### config.mk
export PLATFORM = ihp-sg13g2
export DESIGN_NAME = uart_rx_core
export DESIGN_NICKNAME = d
export VERILOG_FILES = /design/src/rtl/uart_rx_core.sv
export SDC_FILE = /design/constraint.sdc
export NUM_CORES = 1
export LEC_CHECK = 0
export ABC_AREA = 1
export BUFFER_PORTS_ARGS = -buffer_cell sg13g2_buf_2
export CAP_MARGIN = 20
export CORE_MARGIN = 24
export CORE_UTILIZATION = 59
export DETAILED_ROUTE_END_ITERATION = 8
export PLACE_DENSITY = 0.82
export SETUP_SLACK_MARGIN = 0.15
export SYNTH_ARGS = -nofsm -noshare
export SYNTH_HDL_FRONTEND = slang
export SYNTH_SLANG_ARGS = --single-unit
export TNS_END_PERCENT = 100
### constraint.sdc
create_clock -name CLK -period 1.65 [get_ports CLK]
set_input_delay 0 -clock CLK [delete_from_list [all_inputs] [get_ports CLK]]
set_output_delay 0 -clock CLK [all_outputs]
set_load 0.05 [all_outputs]
### src/rtl/uart_rx_core.sv
// uart_rx_core: oversampling UART receiver. 2-flop synchronizer, mid-cell
// 2-of-3 majority vote, optional parity check, stop-bit check, one-cycle
// result strobes.
module uart_rx_core #(
    parameter int DATA_WIDTH     = 8,
    parameter int PRESCALE_WIDTH = 6
) (
    input  logic                      CLK,
    input  logic                      RST,
    input  logic                      RX_IN,
    input  logic [PRESCALE_WIDTH-1:0] PRESCALE,
    input  logic                      PAR_EN,
    input  logic                      PAR_TYP,
    output logic [DATA_WIDTH-1:0]     P_DATA,
    output logic                      DATA_VALID,
    output logic                      PAR_ERR,
    output logic                      STP_ERR
);

    localparam int BW = (DATA_WIDTH > 1) ? $clog2(DATA_WIDTH) : 1;
    localparam logic [PRESCALE_WIDTH-1:0] P_ONE    = 1;
    localparam logic [BW-1:0]             B_ONE    = 1;
    localparam logic [BW-1:0]             LAST_BIT = BW'(DATA_WIDTH - 1);

    typedef enum logic [2:0] {IDLE, START, DATA, PARITY, STOP} state_t;

    state_t                    state, state_nxt;
    logic                      rx_m, rx_s;
    logic [PRESCALE_WIDTH-1:0] edge_cnt;
    logic [BW-1:0]             bit_cnt;
    logic                      s_lo, s_mid;
    logic [DATA_WIDTH-1:0]     shift_reg;
    logic                      par_en_q, par_typ_q, bad_frame;
    logic                      dv_nxt, perr_nxt, serr_nxt;

    logic [PRESCALE_WIDTH-1:0] half, pt_lo, pt_hi, last_cnt;
    logic                      at_dec, at_last, maj, exp_par;

    assign half     = PRESCALE >> 1;
    assign pt_lo    = half - P_ONE;
    assign pt_hi    = half + P_ONE;
    assign last_cnt = PRESCALE - P_ONE;
    assign at_dec   = (edge_cnt == pt_hi);
    assign at_last  = (edge_cnt == last_cnt);
    // Third vote is the live sample taken in the decision cycle itself.
    assign maj      = (s_lo & s_mid) | (s_lo & rx_s) | (s_mid & rx_s);
    assign exp_par  = par_typ_q ? ~^shift_reg : ^shift_reg;

    // Two-flop synchronizer for the asynchronous serial line (idles high).
    always_ff @(posedge CLK or posedge RST) begin
        if (RST) begin
            rx_m <= 1'b1;
            rx_s <= 1'b1;
        end else begin
            rx_m <= RX_IN;
            rx_s <= rx_m;
        end
    end

    // FSM state register.
    always_ff @(posedge CLK or posedge RST) begin
        if (RST) state <= IDLE;
        else     state <= state_nxt;
    end

    // Next-state and result-strobe decode.
    always_comb begin
        state_nxt = state;
        dv_nxt    = 1'b0;
        perr_nxt  = 1'b0;
        serr_nxt  = 1'b0;
        case (state)
            IDLE:   if (!rx_s) state_nxt = START;
            START: begin
                if (at_dec && maj) state_nxt = IDLE;
                else if (at_last)  state_nxt = DATA;
            end
            DATA:   if (at_last && bit_cnt == LAST_BIT)
                        state_nxt = par_en_q ? PARITY : STOP;
            PARITY: begin
                if (at_dec && (maj != exp_par)) perr_nxt = 1'b1;
                if (at_last) state_nxt = STOP;
            end
            STOP: begin
                // Leave mid stop cell so the next start edge is never missed.
                if (at_dec) begin
                    state_nxt = IDLE;
                    if (!maj)           serr_nxt = 1'b1;
                    else if (!bad_frame) dv_nxt  = 1'b1;
                end
            end
            default: state_nxt = IDLE;
        endcase
    end

    // Counters, sampling, shift register, frame settings and outputs.
    always_ff @(posedge CLK or posedge RST) begin
        if (RST) begin
            edge_cnt   <= '0;
            bit_cnt    <= '0;
            s_lo       <= 1'b1;
            s_mid      <= 1'b1;
            shift_reg  <= '0;
            par_en_q   <= 1'b0;
            par_typ_q  <= 1'b0;
            bad_frame  <= 1'b0;
            P_DATA     <= '0;
            DATA_VALID <= 1'b0;
            PAR_ERR    <= 1'b0;
            STP_ERR    <= 1'b0;
        end else begin
            DATA_VALID <= dv_nxt;
            PAR_ERR    <= perr_nxt;
            STP_ERR    <= serr_nxt;
            if (dv_nxt) P_DATA <= shift_reg;

            if (state == IDLE || state_nxt == IDLE || at_last) edge_cnt <= '0;
            else                                               edge_cnt <= edge_cnt + P_ONE;

            if (edge_cnt == pt_lo) s_lo  <= rx_s;
            if (edge_cnt == half)  s_mid <= rx_s;

            if (state != DATA)
                bit_cnt <= '0;
            else if (at_last)
                bit_cnt <= (bit_cnt == LAST_BIT) ? '0 : bit_cnt + B_ONE;

            if (state == DATA && at_dec)
                shift_reg <= {maj, shift_reg[DATA_WIDTH-1:1]};

            if (state == IDLE && state_nxt == START) begin
                par_en_q  <= PAR_EN;
                par_typ_q <= PAR_TYP;
                bad_frame <= 1'b0;
            end else if (perr_nxt) begin
                bad_frame <= 1'b1;
            end
        end
    end

endmodule

=== After elaboration in Yosys (flattened, before gate mapping) ===
Cells that the tools add are included.
W data, S select, Z words.

* Register bits after elaboration: 38
* Word-level logic and storage cells: 74

* Add/sub/neg operators: 5
* Eq/ne operators: 12
* Multiplexer cells: 24
* Bitwise operators: 5
* Reductions and logical operators: 13

{| class="wikitable"
|+ Operator list
! cell !! count
|-
| $mux W3 || 10
|-
| $eq A6 B6 Y1 || 3
|-
| $pmux W3 S5 || 1
|-
| $mux W1 || 12
|-
| $reduce_xnor A8 Y1 || 1
|-
| $reduce_xor A8 Y1 || 1
|-
| $add A5 B1 Y6 const B || 1
|-
| $add A6 B1 Y6 const B || 1
|-
| $eq A3 B1 Y1 const B || 2
|-
| $eq A3 B2 Y1 const B || 2
|-
| $eq A3 B3 Y1 const B || 2
|-
| $eq A6 B5 Y1 || 1
|-
| $logic_not A3 Y1 || 2
|-
| $mux W6 || 1
|-
| $sub A5 B1 Y6 const B || 1
|-
| $sub A6 B1 Y6 const B || 1
|-
| $logic_and A1 B1 Y1 || 5
|-
| $reduce_bool A2 Y1 || 2
|-
| $add A3 B1 Y3 const B || 1
|-
| $and A1 B1 Y1 || 3
|-
| $ne A3 B2 Y1 const B || 1
|-
| $logic_or A1 B1 Y1 || 2
|-
| $or A1 B1 Y1 || 2
|-
| $ne A1 B1 Y1 || 1
|}

=== Logic depth before layout (Yosys ltp) ===
Gate-level depths: netlist of the first run.

* Depth after elaboration: 10
* Depth in mapped cells: 16
* Mapped depth without buffers: 16

=== Least setup slack after synthesis of the first run ===
Ideal clock, no wire load.

* Path type: register to register
* Start point: register edge_cnt[4]
* End point: register edge_cnt[0]
* Library setup time: 0.119 ns
* Arrival: 1.140 ns
* Path slack: 0.391 ns
* Stages on the path, launching flop included: 15
* Buffers on the path: 0
* Clock period less this slack: 1.259 ns
* Path through: dfrbpq_1 -> inv_2 -> nor2_1 -> nor2_1 -> nor3_1 -> a21oi_1 -> nor2_1 -> nand2_1 -> nand2_1 -> nor2b_1 -> nand2_2 -> nor2_2 -> nand2_2 -> nand2_2 -> nor2b_2

* Cells in the longest elaborated chain, start to end: 8

{| class="wikitable"
|+ RTL lines
! what !! line !! text
|-
| from (decl) || 29 || <nowiki>logic [PRESCALE_WIDTH-1:0] edge_cnt;</nowiki>
|-
| from (signal assigned) || 118 || <nowiki>else edge_cnt <= edge_cnt + P_ONE;</nowiki>
|-
| $eq A6 B6 Y1 (on tied branches) || 44, 43 ||
|-
| $mux W3 (tied with other cells) || 76 || <nowiki>else if (at_last) state_nxt = DATA;</nowiki>
|-
| $mux W3 (on tied branches) || 75, 78 ||
|-
| $pmux W3 S5 (*) || 72 || <nowiki>case (state)</nowiki>
|-
| net state_nxt[2] || 27 || <nowiki>state_t state, state_nxt;</nowiki>
|-
| $logic_not A3 Y1 (*) || 117 || <nowiki>if (state == IDLE || state_nxt == IDLE || at_last) edge_cnt <= '0;</nowiki>
|-
| $logic_or A1 B1 Y1 (*) (2 in a row) || 117 ||
|-
| $mux W6 (*) || 117 ||
|}

Mark *: on every way through the listed nets, which the timed path passes. The rest lies on a longest branch.
A chain may end at the register's enable or synchronous reset.

=== Worst setup path after layout of the first run ===
* Start point: register edge_cnt[2]
* End point: register edge_cnt[4]

The elaborated chain is that of the path after synthesis.

==> out/metrics.csv, run 1 <==
stage,metric,value,unit
status,status,"complete, no violations",
die,Tapcells,0,
placement,Placed Area,4140,µm²
clock_tree,CTS Buf Count,9,
pwr,peak supply drop,8.39,mV
final_layout,synth-to-layout area growth,13.4,%
clock_tree,htree depth,3,
placement,GPL Wtd Cong,0.485,
timing,Fin Clk Skew,0.00679,ns
logic_synthesis,post-synth top area share,47.8,%
route,Vias per Instance,5.47,
setup_path,"Slowest-stage cell, CP",dfrbpq_1,
route,first drt pass iteration count,4,
final_layout,design area,4420,µm²
setup_path,CP max stage delay,0.23,ns
clock_tree,CTS tree,done,
timing,period utilization,84.6,%
setup_path,cell family with most CP delay,simple AND/OR/NAND/NOR gates,
pwr,Pwr Density,653,nW/µm²
pwr,Total Power,0.00288,W
timing,Slew @ Worst Pin,0.241,ns
route,vias,1757,
setup_path,R2R setup slack,0.25,ns
setup_path,Crit Path Class,register to register,
timing,minimum clock period,1.40,ns
timing,setup violators final,0,
hold_path,Hold Crit Class,input port to async pin,
setup_path,Worst R2R Path Depth,13,
global_routing,All-Layer GR Usage,5.09,%
logic_synthesis,#FFs+latches synth,38,
final_layout,share of cells above drive strength 1,20.6,%
logic_synthesis,Post-Syn Area,3900,µm²
setup_path,most frequent CP cell,nand2_2,
global_routing,first-pass GRT wire length,9.37,mm
global_routing,vias in the first global route,1714,
final_layout,nets@finish,332,
global_routing,initial antenna violation count,0,
clock_tree,Max Buffers Root-to-Sink,2,
placement,Buffers on Ports,21,
logic_synthesis,post-synthesis sequential area ratio,47.8,%
timing,Setup TNS Final,0,ns
clock_tree,"Reg clk slew, reported paths",0.04,ns
setup_path,Critical Path End Type,register,
timing,Hold Fails Final Rpt,0,
pwr,P_int,0.00211,W
route,drt first-iter violations,117,
die,full die area,16700,µm²
pwr,Clock power frac,13.8,%
route,Routed Antenna Nets,0,
logic_synthesis,Netlist cell types,23,
route,WL Metal2,3.25,mm
setup_path,RR Endpoint,edge_cnt[4],
final_layout,Post-Layout Cell Count,321,
setup_path,CP arrival,1.49,ns
die,Cell Rows,20,
setup_path,largest fanout on the critical path,6,
logic_synthesis,most frequent cell after synthesis,nand2_1,
global_routing,pin count of the biggest net entering global routing,9,
pwr,Combinational Power Share,29.7,%
logic_synthesis,Synth area leader,dfrbpq_1,
clock_tree,worst-skew pair later-pin latency,0.22,ns
logic_synthesis,Synth Instances,272,
setup_path,crit-path cells,xnor2_1 -> xor2_1 -> nor2_1 -> nand2_2 -> inv_1 -> nand2_2 -> nand2_1 -> nor2b_2 -> nand2_2 -> nor2_2 -> nand2_2 -> nand2_2 -> nor2b_2,
timing,pins over their slew limit,0,
placement,Post-Place Cells,301,
timing,Fmax,716,MHz
final_layout,antenna cells,0,
clock_tree,Sink Count,38,
route,DR WL Metal3,2.69,mm
clock_tree,clk root buf,buf_4,
flow_run,# Max-Cap Violations,0,
die,DIE HEIGHT,129,µm
timing,Slew headroom,90.4,%
final_layout,"Core Util, Final",72.0,%
timing,RSZ-0062 raised after global routing,false,
setup_path,Setup crit start kind,register,
logic_synthesis,ys flop type,dfrbpq_1,
die,I/O pins,22,
placement,hpwl dp,4.70,mm
pwr,switching share of power,26.7,%
die,core area,6130,µm²
logic_synthesis,Synth area leaders,"dfrbpq_1 48%, nand2_1 9.7%, xnor2_1 6.0%",
pwr,sequential share of power,56.5,%
pwr,P_sw,0.000770,W
logic_synthesis,Commonest cells post-synth,"52 x nand2_1, 42 x inv_1, 38 x dfrbpq_1",
setup_path,WP data required,1.75,ns
global_routing,total grt overflow,0,
route,post-route DRC violation count,0,
logic_synthesis,synthesized area per cell,14.3,µm²
logic_synthesis,Post-Syn Nets,283,
route,highest routing layer actually used,Metal5,
pwr,Lkg Pwr,130,nW
logic_synthesis,Ys Warns,1,
setup_path,sum of buffers and inverters on the critical path,1,
setup_path,CP Depth,13,
die,die width,129,µm
setup_path,Crit Reg-Reg Startpoint,edge_cnt[2],
timing,max-fanout violation count,0,
route,routed len/inst,19.0,µm
route,final wirelength,6.11,mm
die,starting density of the core,63.6,%
route,WL Metal4,146,µm
[repair_timing]
action,in CTS,in global routing
hold buffers,3,0
hold endpoints to repair,3,0
gates resized for setup,0,11
endpoints found under the setup margin,6,21
pin swaps,1,3
setup buffers,1,5
gates cloned,0,0
[cell usage in the layout (no fill, tap or decap), drive strengths merged]
master,count
inv,45
a221oi,1
nor2b,13
dlygate4sd3,3
nand4,3
mux2,2
o21ai,18
xor2,3
buf,47
nand3,17
nand2b,2
dfrbpq,38
and3,3
xnor2,16
nand2,60
nor3,7
a21oi,15
nor2,27
or2,1
[cells by family after synthesis]
family,count (synthesis),synth area share [%]
AOI/OAI and AO/OA,34,8.05
xor gates and xnor gates,19,7.08
buffers and inverters,46,6.89
DFF,38,47.8
muxes,2,0.931
and+or+nand+nor,133,29.3
[metrics by stage]
step	hold slack, ns	worst slack (ns)
final	0.138	0.253
after global routing	0.144	0.125
after CTS	0.119	0.161
after detailed placement	0.110	0.0802
after global placement	0.110	0.179
after floorplan	0.0508	0.391
[worst max path at each step]
stage,endpoint,start
after floorplan,edge_cnt[0],edge_cnt[4]
after global placement,P_DATA[6],edge_cnt[4]
after detailed placement,P_DATA[7],edge_cnt[4]
after CTS,edge_cnt[4],edge_cnt[4]
after global routing,edge_cnt[3],edge_cnt[3]
final,edge_cnt[4],edge_cnt[2]
[layer usage]
metal   vias up  global-route usage [%]
Metal2      738                    12.1
Metal3       35                    8.64
Metal5        -                       0
Metal4        3                       0
Metal1      981                       -
[power by group through the flow]
stage / clock network, W / registers, W / logic, W
floorplan: 0 / 0.00162 / 0.000656
global placement: 0 / 0.00163 / 0.000795
detailed placement: 0 / 0.00164 / 0.000818
CTS: 0.000409 / 0.00163 / 0.000829
global route: 0.000436 / 0.00164 / 0.000961
finish: 0.000397 / 0.00163 / 0.000857
[layout make-up]
type | count | area, µm²
clock buffer | 9 | 131
multi-input combinational | 188 | 1810
fill | 298 | 1710
clock inverter | 2 | 10.9
inverter | 43 | 236
sequential | 38 | 1870
timing repair buffer | 41 | 368
Power figures use the tool's default switching activity.
==> run 2, diff against run 1 <==
==> constraint.sdc (replaced) <==
create_clock -name CLK -period 1.3 [get_ports CLK]
set_input_delay 0 -clock CLK [delete_from_list [all_inputs] [get_ports CLK]]
set_output_delay 0 -clock CLK [all_outputs]
set_load 0.05 [all_outputs]
==> out/metrics.csv, run 2 (synthesis results as in run 1) <==
stage,metric,value,unit,change
status,status,finished with violations,,"was complete, no violations"
status,failing checks,negative setup slack,,
route,post-route DRC violation count,0,,unchanged
timing,RSZ-0062 raised after global routing,true,,was false
setup_path,CP startpoint,edge_cnt[3],,was edge_cnt[2]
clock_tree,Sink Count,38,,unchanged
clock_tree,CTS tree,done,,unchanged
pwr,Pwr Density,776,nW/µm²,was 653 nW/µm²
die,die width,129,µm,unchanged
timing,max-fanout violation count,0,,unchanged
timing,Slew headroom,91.4,%,was 90.4%
route,drt first-iter violations,76,,was 117
timing,minimum clock period,1.33,ns,was 1.40 ns
route,WL Metal2,4.13,mm,was 3.25 mm
route,final wirelength,7.66,mm,was 6.11 mm
pwr,Clock power frac,14.5,%,was 13.8%
pwr,switching share of power,28.3,%,was 26.7%
route,routed len/inst,19.9,µm,was 19.0 µm
clock_tree,worst-skew pair later-pin latency,0.23,ns,was 0.22 ns
setup_path,most frequent CP cell,nand2_2,,unchanged
final_layout,nets@finish,391,,was 332
setup_path,Critical Path End Type,register,,unchanged
timing,Slew @ Worst Pin,0.214,ns,was 0.241 ns
final_layout,share of cells above drive strength 1,30.9,%,was 20.6%
die,I/O pins,22,,unchanged
clock_tree,Max Buffers Root-to-Sink,2,,unchanged
route,Routed Antenna Nets,0,,unchanged
final_layout,"Core Util, Final",83.3,%,was 72.0%
flow_run,# Max-Cap Violations,0,,unchanged
global_routing,pin count of the biggest net entering global routing,9,,unchanged
pwr,sequential share of power,52.3,%,was 56.5%
setup_path,largest fanout on the critical path,8,,was 6
die,core area,6130,µm²,unchanged
global_routing,routing usage on Metal3,9.78,%,was 8.64%
final_layout,most frequent cells in the layout,"66 x buf_1, 38 x inv_1, 33 x dfrbpq_1, 31 x buf_2",,"was 50 x nand2_1, 44 x inv_1, 35 x dfrbpq_1, 24 x buf_2, 20 x nor2_1"
clock_tree,clk root buf,buf_4,,unchanged
pwr,P_sw,0.00112,W,was 0.000770 W
final_layout,Post-Layout Cell Count,385,,was 321
timing,setup violators final,16,,was 0
pwr,P_int,0.00284,W,was 0.00211 W
global_routing,Metal4 global-route usage,0,%,unchanged
pwr,Combinational Power Share,33.2,%,was 29.7%
global_routing,first-pass GRT wire length,11.9,mm,was 9.37 mm
timing,Hold Fails Final Rpt,0,,unchanged
route,DR WL Metal3,3.15,mm,was 2.69 mm
final_layout,design area,5110,µm²,was 4420 µm²
placement,Post-Place Cells,328,,was 301
timing,pins over their slew limit,0,,unchanged
die,Cell Rows,20,,unchanged
setup_path,WP data required,1.40,ns,was 1.75 ns
global_routing,total grt overflow,0,,unchanged
timing,final worst slack,-0.0319,ns,was 0.253 ns
timing,period utilization,102,%,was 84.6%
hold_path,Hold Crit Class,input port to async pin,,unchanged
placement,Placed Area,4390,µm²,was 4140 µm²
setup_path,Crit Reg-Reg Startpoint,edge_cnt[3],,was edge_cnt[2]
die,DIE HEIGHT,129,µm,unchanged
timing,Fmax,751,MHz,was 716 MHz
global_routing,vias in the first global route,2095,,was 1714
placement,GPL Wtd Cong,0.458,,was 0.485
route,vias,2141,,was 1757
final_layout,synth-to-layout area growth,31.1,%,was 13.4%
placement,Post-Place Worst Slack,-0.0920,ns,was 0.0802 ns
route,WL Metal4,381,µm,was 146 µm
clock_tree,htree depth,3,,unchanged
die,Tapcells,0,,unchanged
clock_tree,"Reg clk slew, reported paths",0.04,ns,about the same
global_routing,grt Metal2 use,16.7,%,was 12.1%
timing,Fin Clk Skew,0.00585,ns,was 0.00679 ns
final_layout,"commonest non-fill, non-tap cell in the layout",buf_1,,was nand2_1
setup_path,CP max stage delay,0.19,ns,was 0.23 ns
final_layout,antenna cells,0,,unchanged
clock_tree,CTS Buf Count,9,,unchanged
global_routing,initial antenna violation count,0,,unchanged
die,starting density of the core,63.6,%,unchanged
pwr,Lkg Pwr,107,nW,was 130 nW
setup_path,"Slowest-stage cell, CP",dfrbpq_2,,was dfrbpq_1
setup_path,Setup crit start kind,register,,unchanged
pwr,peak supply drop,10.9,mV,was 8.39 mV
global_routing,gr busiest metal,Metal2,,unchanged
route,Vias per Instance,5.56,,was 5.47
setup_path,crit-path cells,xnor2_1 -> buf_2 -> nand2_2 -> nand2_2 -> nor2b_2 -> nand2_2 -> nor3_2 -> nand3_1 -> buf_4 -> buf_8 -> o21ai_1,,was xnor2_1 -> xor2_1 -> nor2_1 -> nand2_2 -> inv_1 -> nand2_2 -> nand2_1 -> nor2b_2 -> nand2_2 -> nor2_2 -> nand2_2 -> nand2_2 -> nor2b_2
die,full die area,16700,µm²,unchanged
global_routing,All-Layer GR Usage,6.41,%,was 5.09%
setup_path,CP arrival,1.43,ns,was 1.49 ns
setup_path,Crit Path Class,register to register,,unchanged
route,first drt pass iteration count,4,,unchanged
pwr,Total Power,0.00396,W,was 0.00288 W
placement,Buffers on Ports,21,,unchanged
placement,hpwl dp,5.12,mm,was 4.70 mm
-- run 2: power groups by stage --
stage / Sequential (W) / Combinational [W] / Clock, W
2_1_floorplan: 0.00206 / 0.000834 / 0
3_3_place_gp: 0.00206 / 0.00109 / 0
3_5_place_dp: 0.00207 / 0.00111 / 0
4_1_cts: 0.00206 / 0.00119 / 0.000581
5_1_grt: 0.00209 / 0.00144 / 0.000631
6_report: 0.00207 / 0.00132 / 0.000573
-- run 2: layer usage --
layer,up-vias,part of all wire [%]
Metal1,1106,-
Metal2,956,54
Metal3,79,41
Metal4,0,5.0
Metal5,-,0
-- run 2: cell type report --
cell class                 instances  area (µm²)
fill                             212        1030
sequential                        38        1870
multi-input combinational        188        1940
clock inverter                     2        10.9
timing repair buffer             100         873
clock buffer                      14         167
inverter                          43         250
-- run 2: critical path: cells and delay by family (launching register included) --
| family | cells | cell delay, ns |
|---|---|---|
| AOI/OAI and AO/OA | 1 | 0.08 |
| xor gates and xnor gates | 1 | 0.12 |
| buffers and inverters | 3 | 0.31 |
| DFF | 1 | 0.19 |
| and+or+nand+nor | 6 | 0.49 |
-- run 2: final timing paths --
kind	endpoint	slack, ns	depth (start not counted)
setup / recovery	P_DATA[6]	-0.03	11
hold / removal	bad_frame	0.11	2
setup reg to reg	P_DATA[6]	-0.03	11
hold reg to reg	rx_s	0.20	0
max in group asynchronous	edge_cnt[1]	0.82	4
min in group CLK	s_mid	0.19	5
-- run 2: stage by stage --
stage	setup TNS (ns)	hold WS [ns]
final	-0.230	0.108
after CTS	0	0.117
after detailed placement	-0.904	0.118
after global placement	-0.424	0.109
after global routing	-2.59	0.126
after floorplan	0	0.0508
-- run 2: timing repair --
item,in CTS,in global routing
resized for setup,32,26
hold endpoints to repair,3,0
endpoints found under the setup margin,29,34
setup buffers,27,11
hold buffers,3,0
pin swaps,16,18
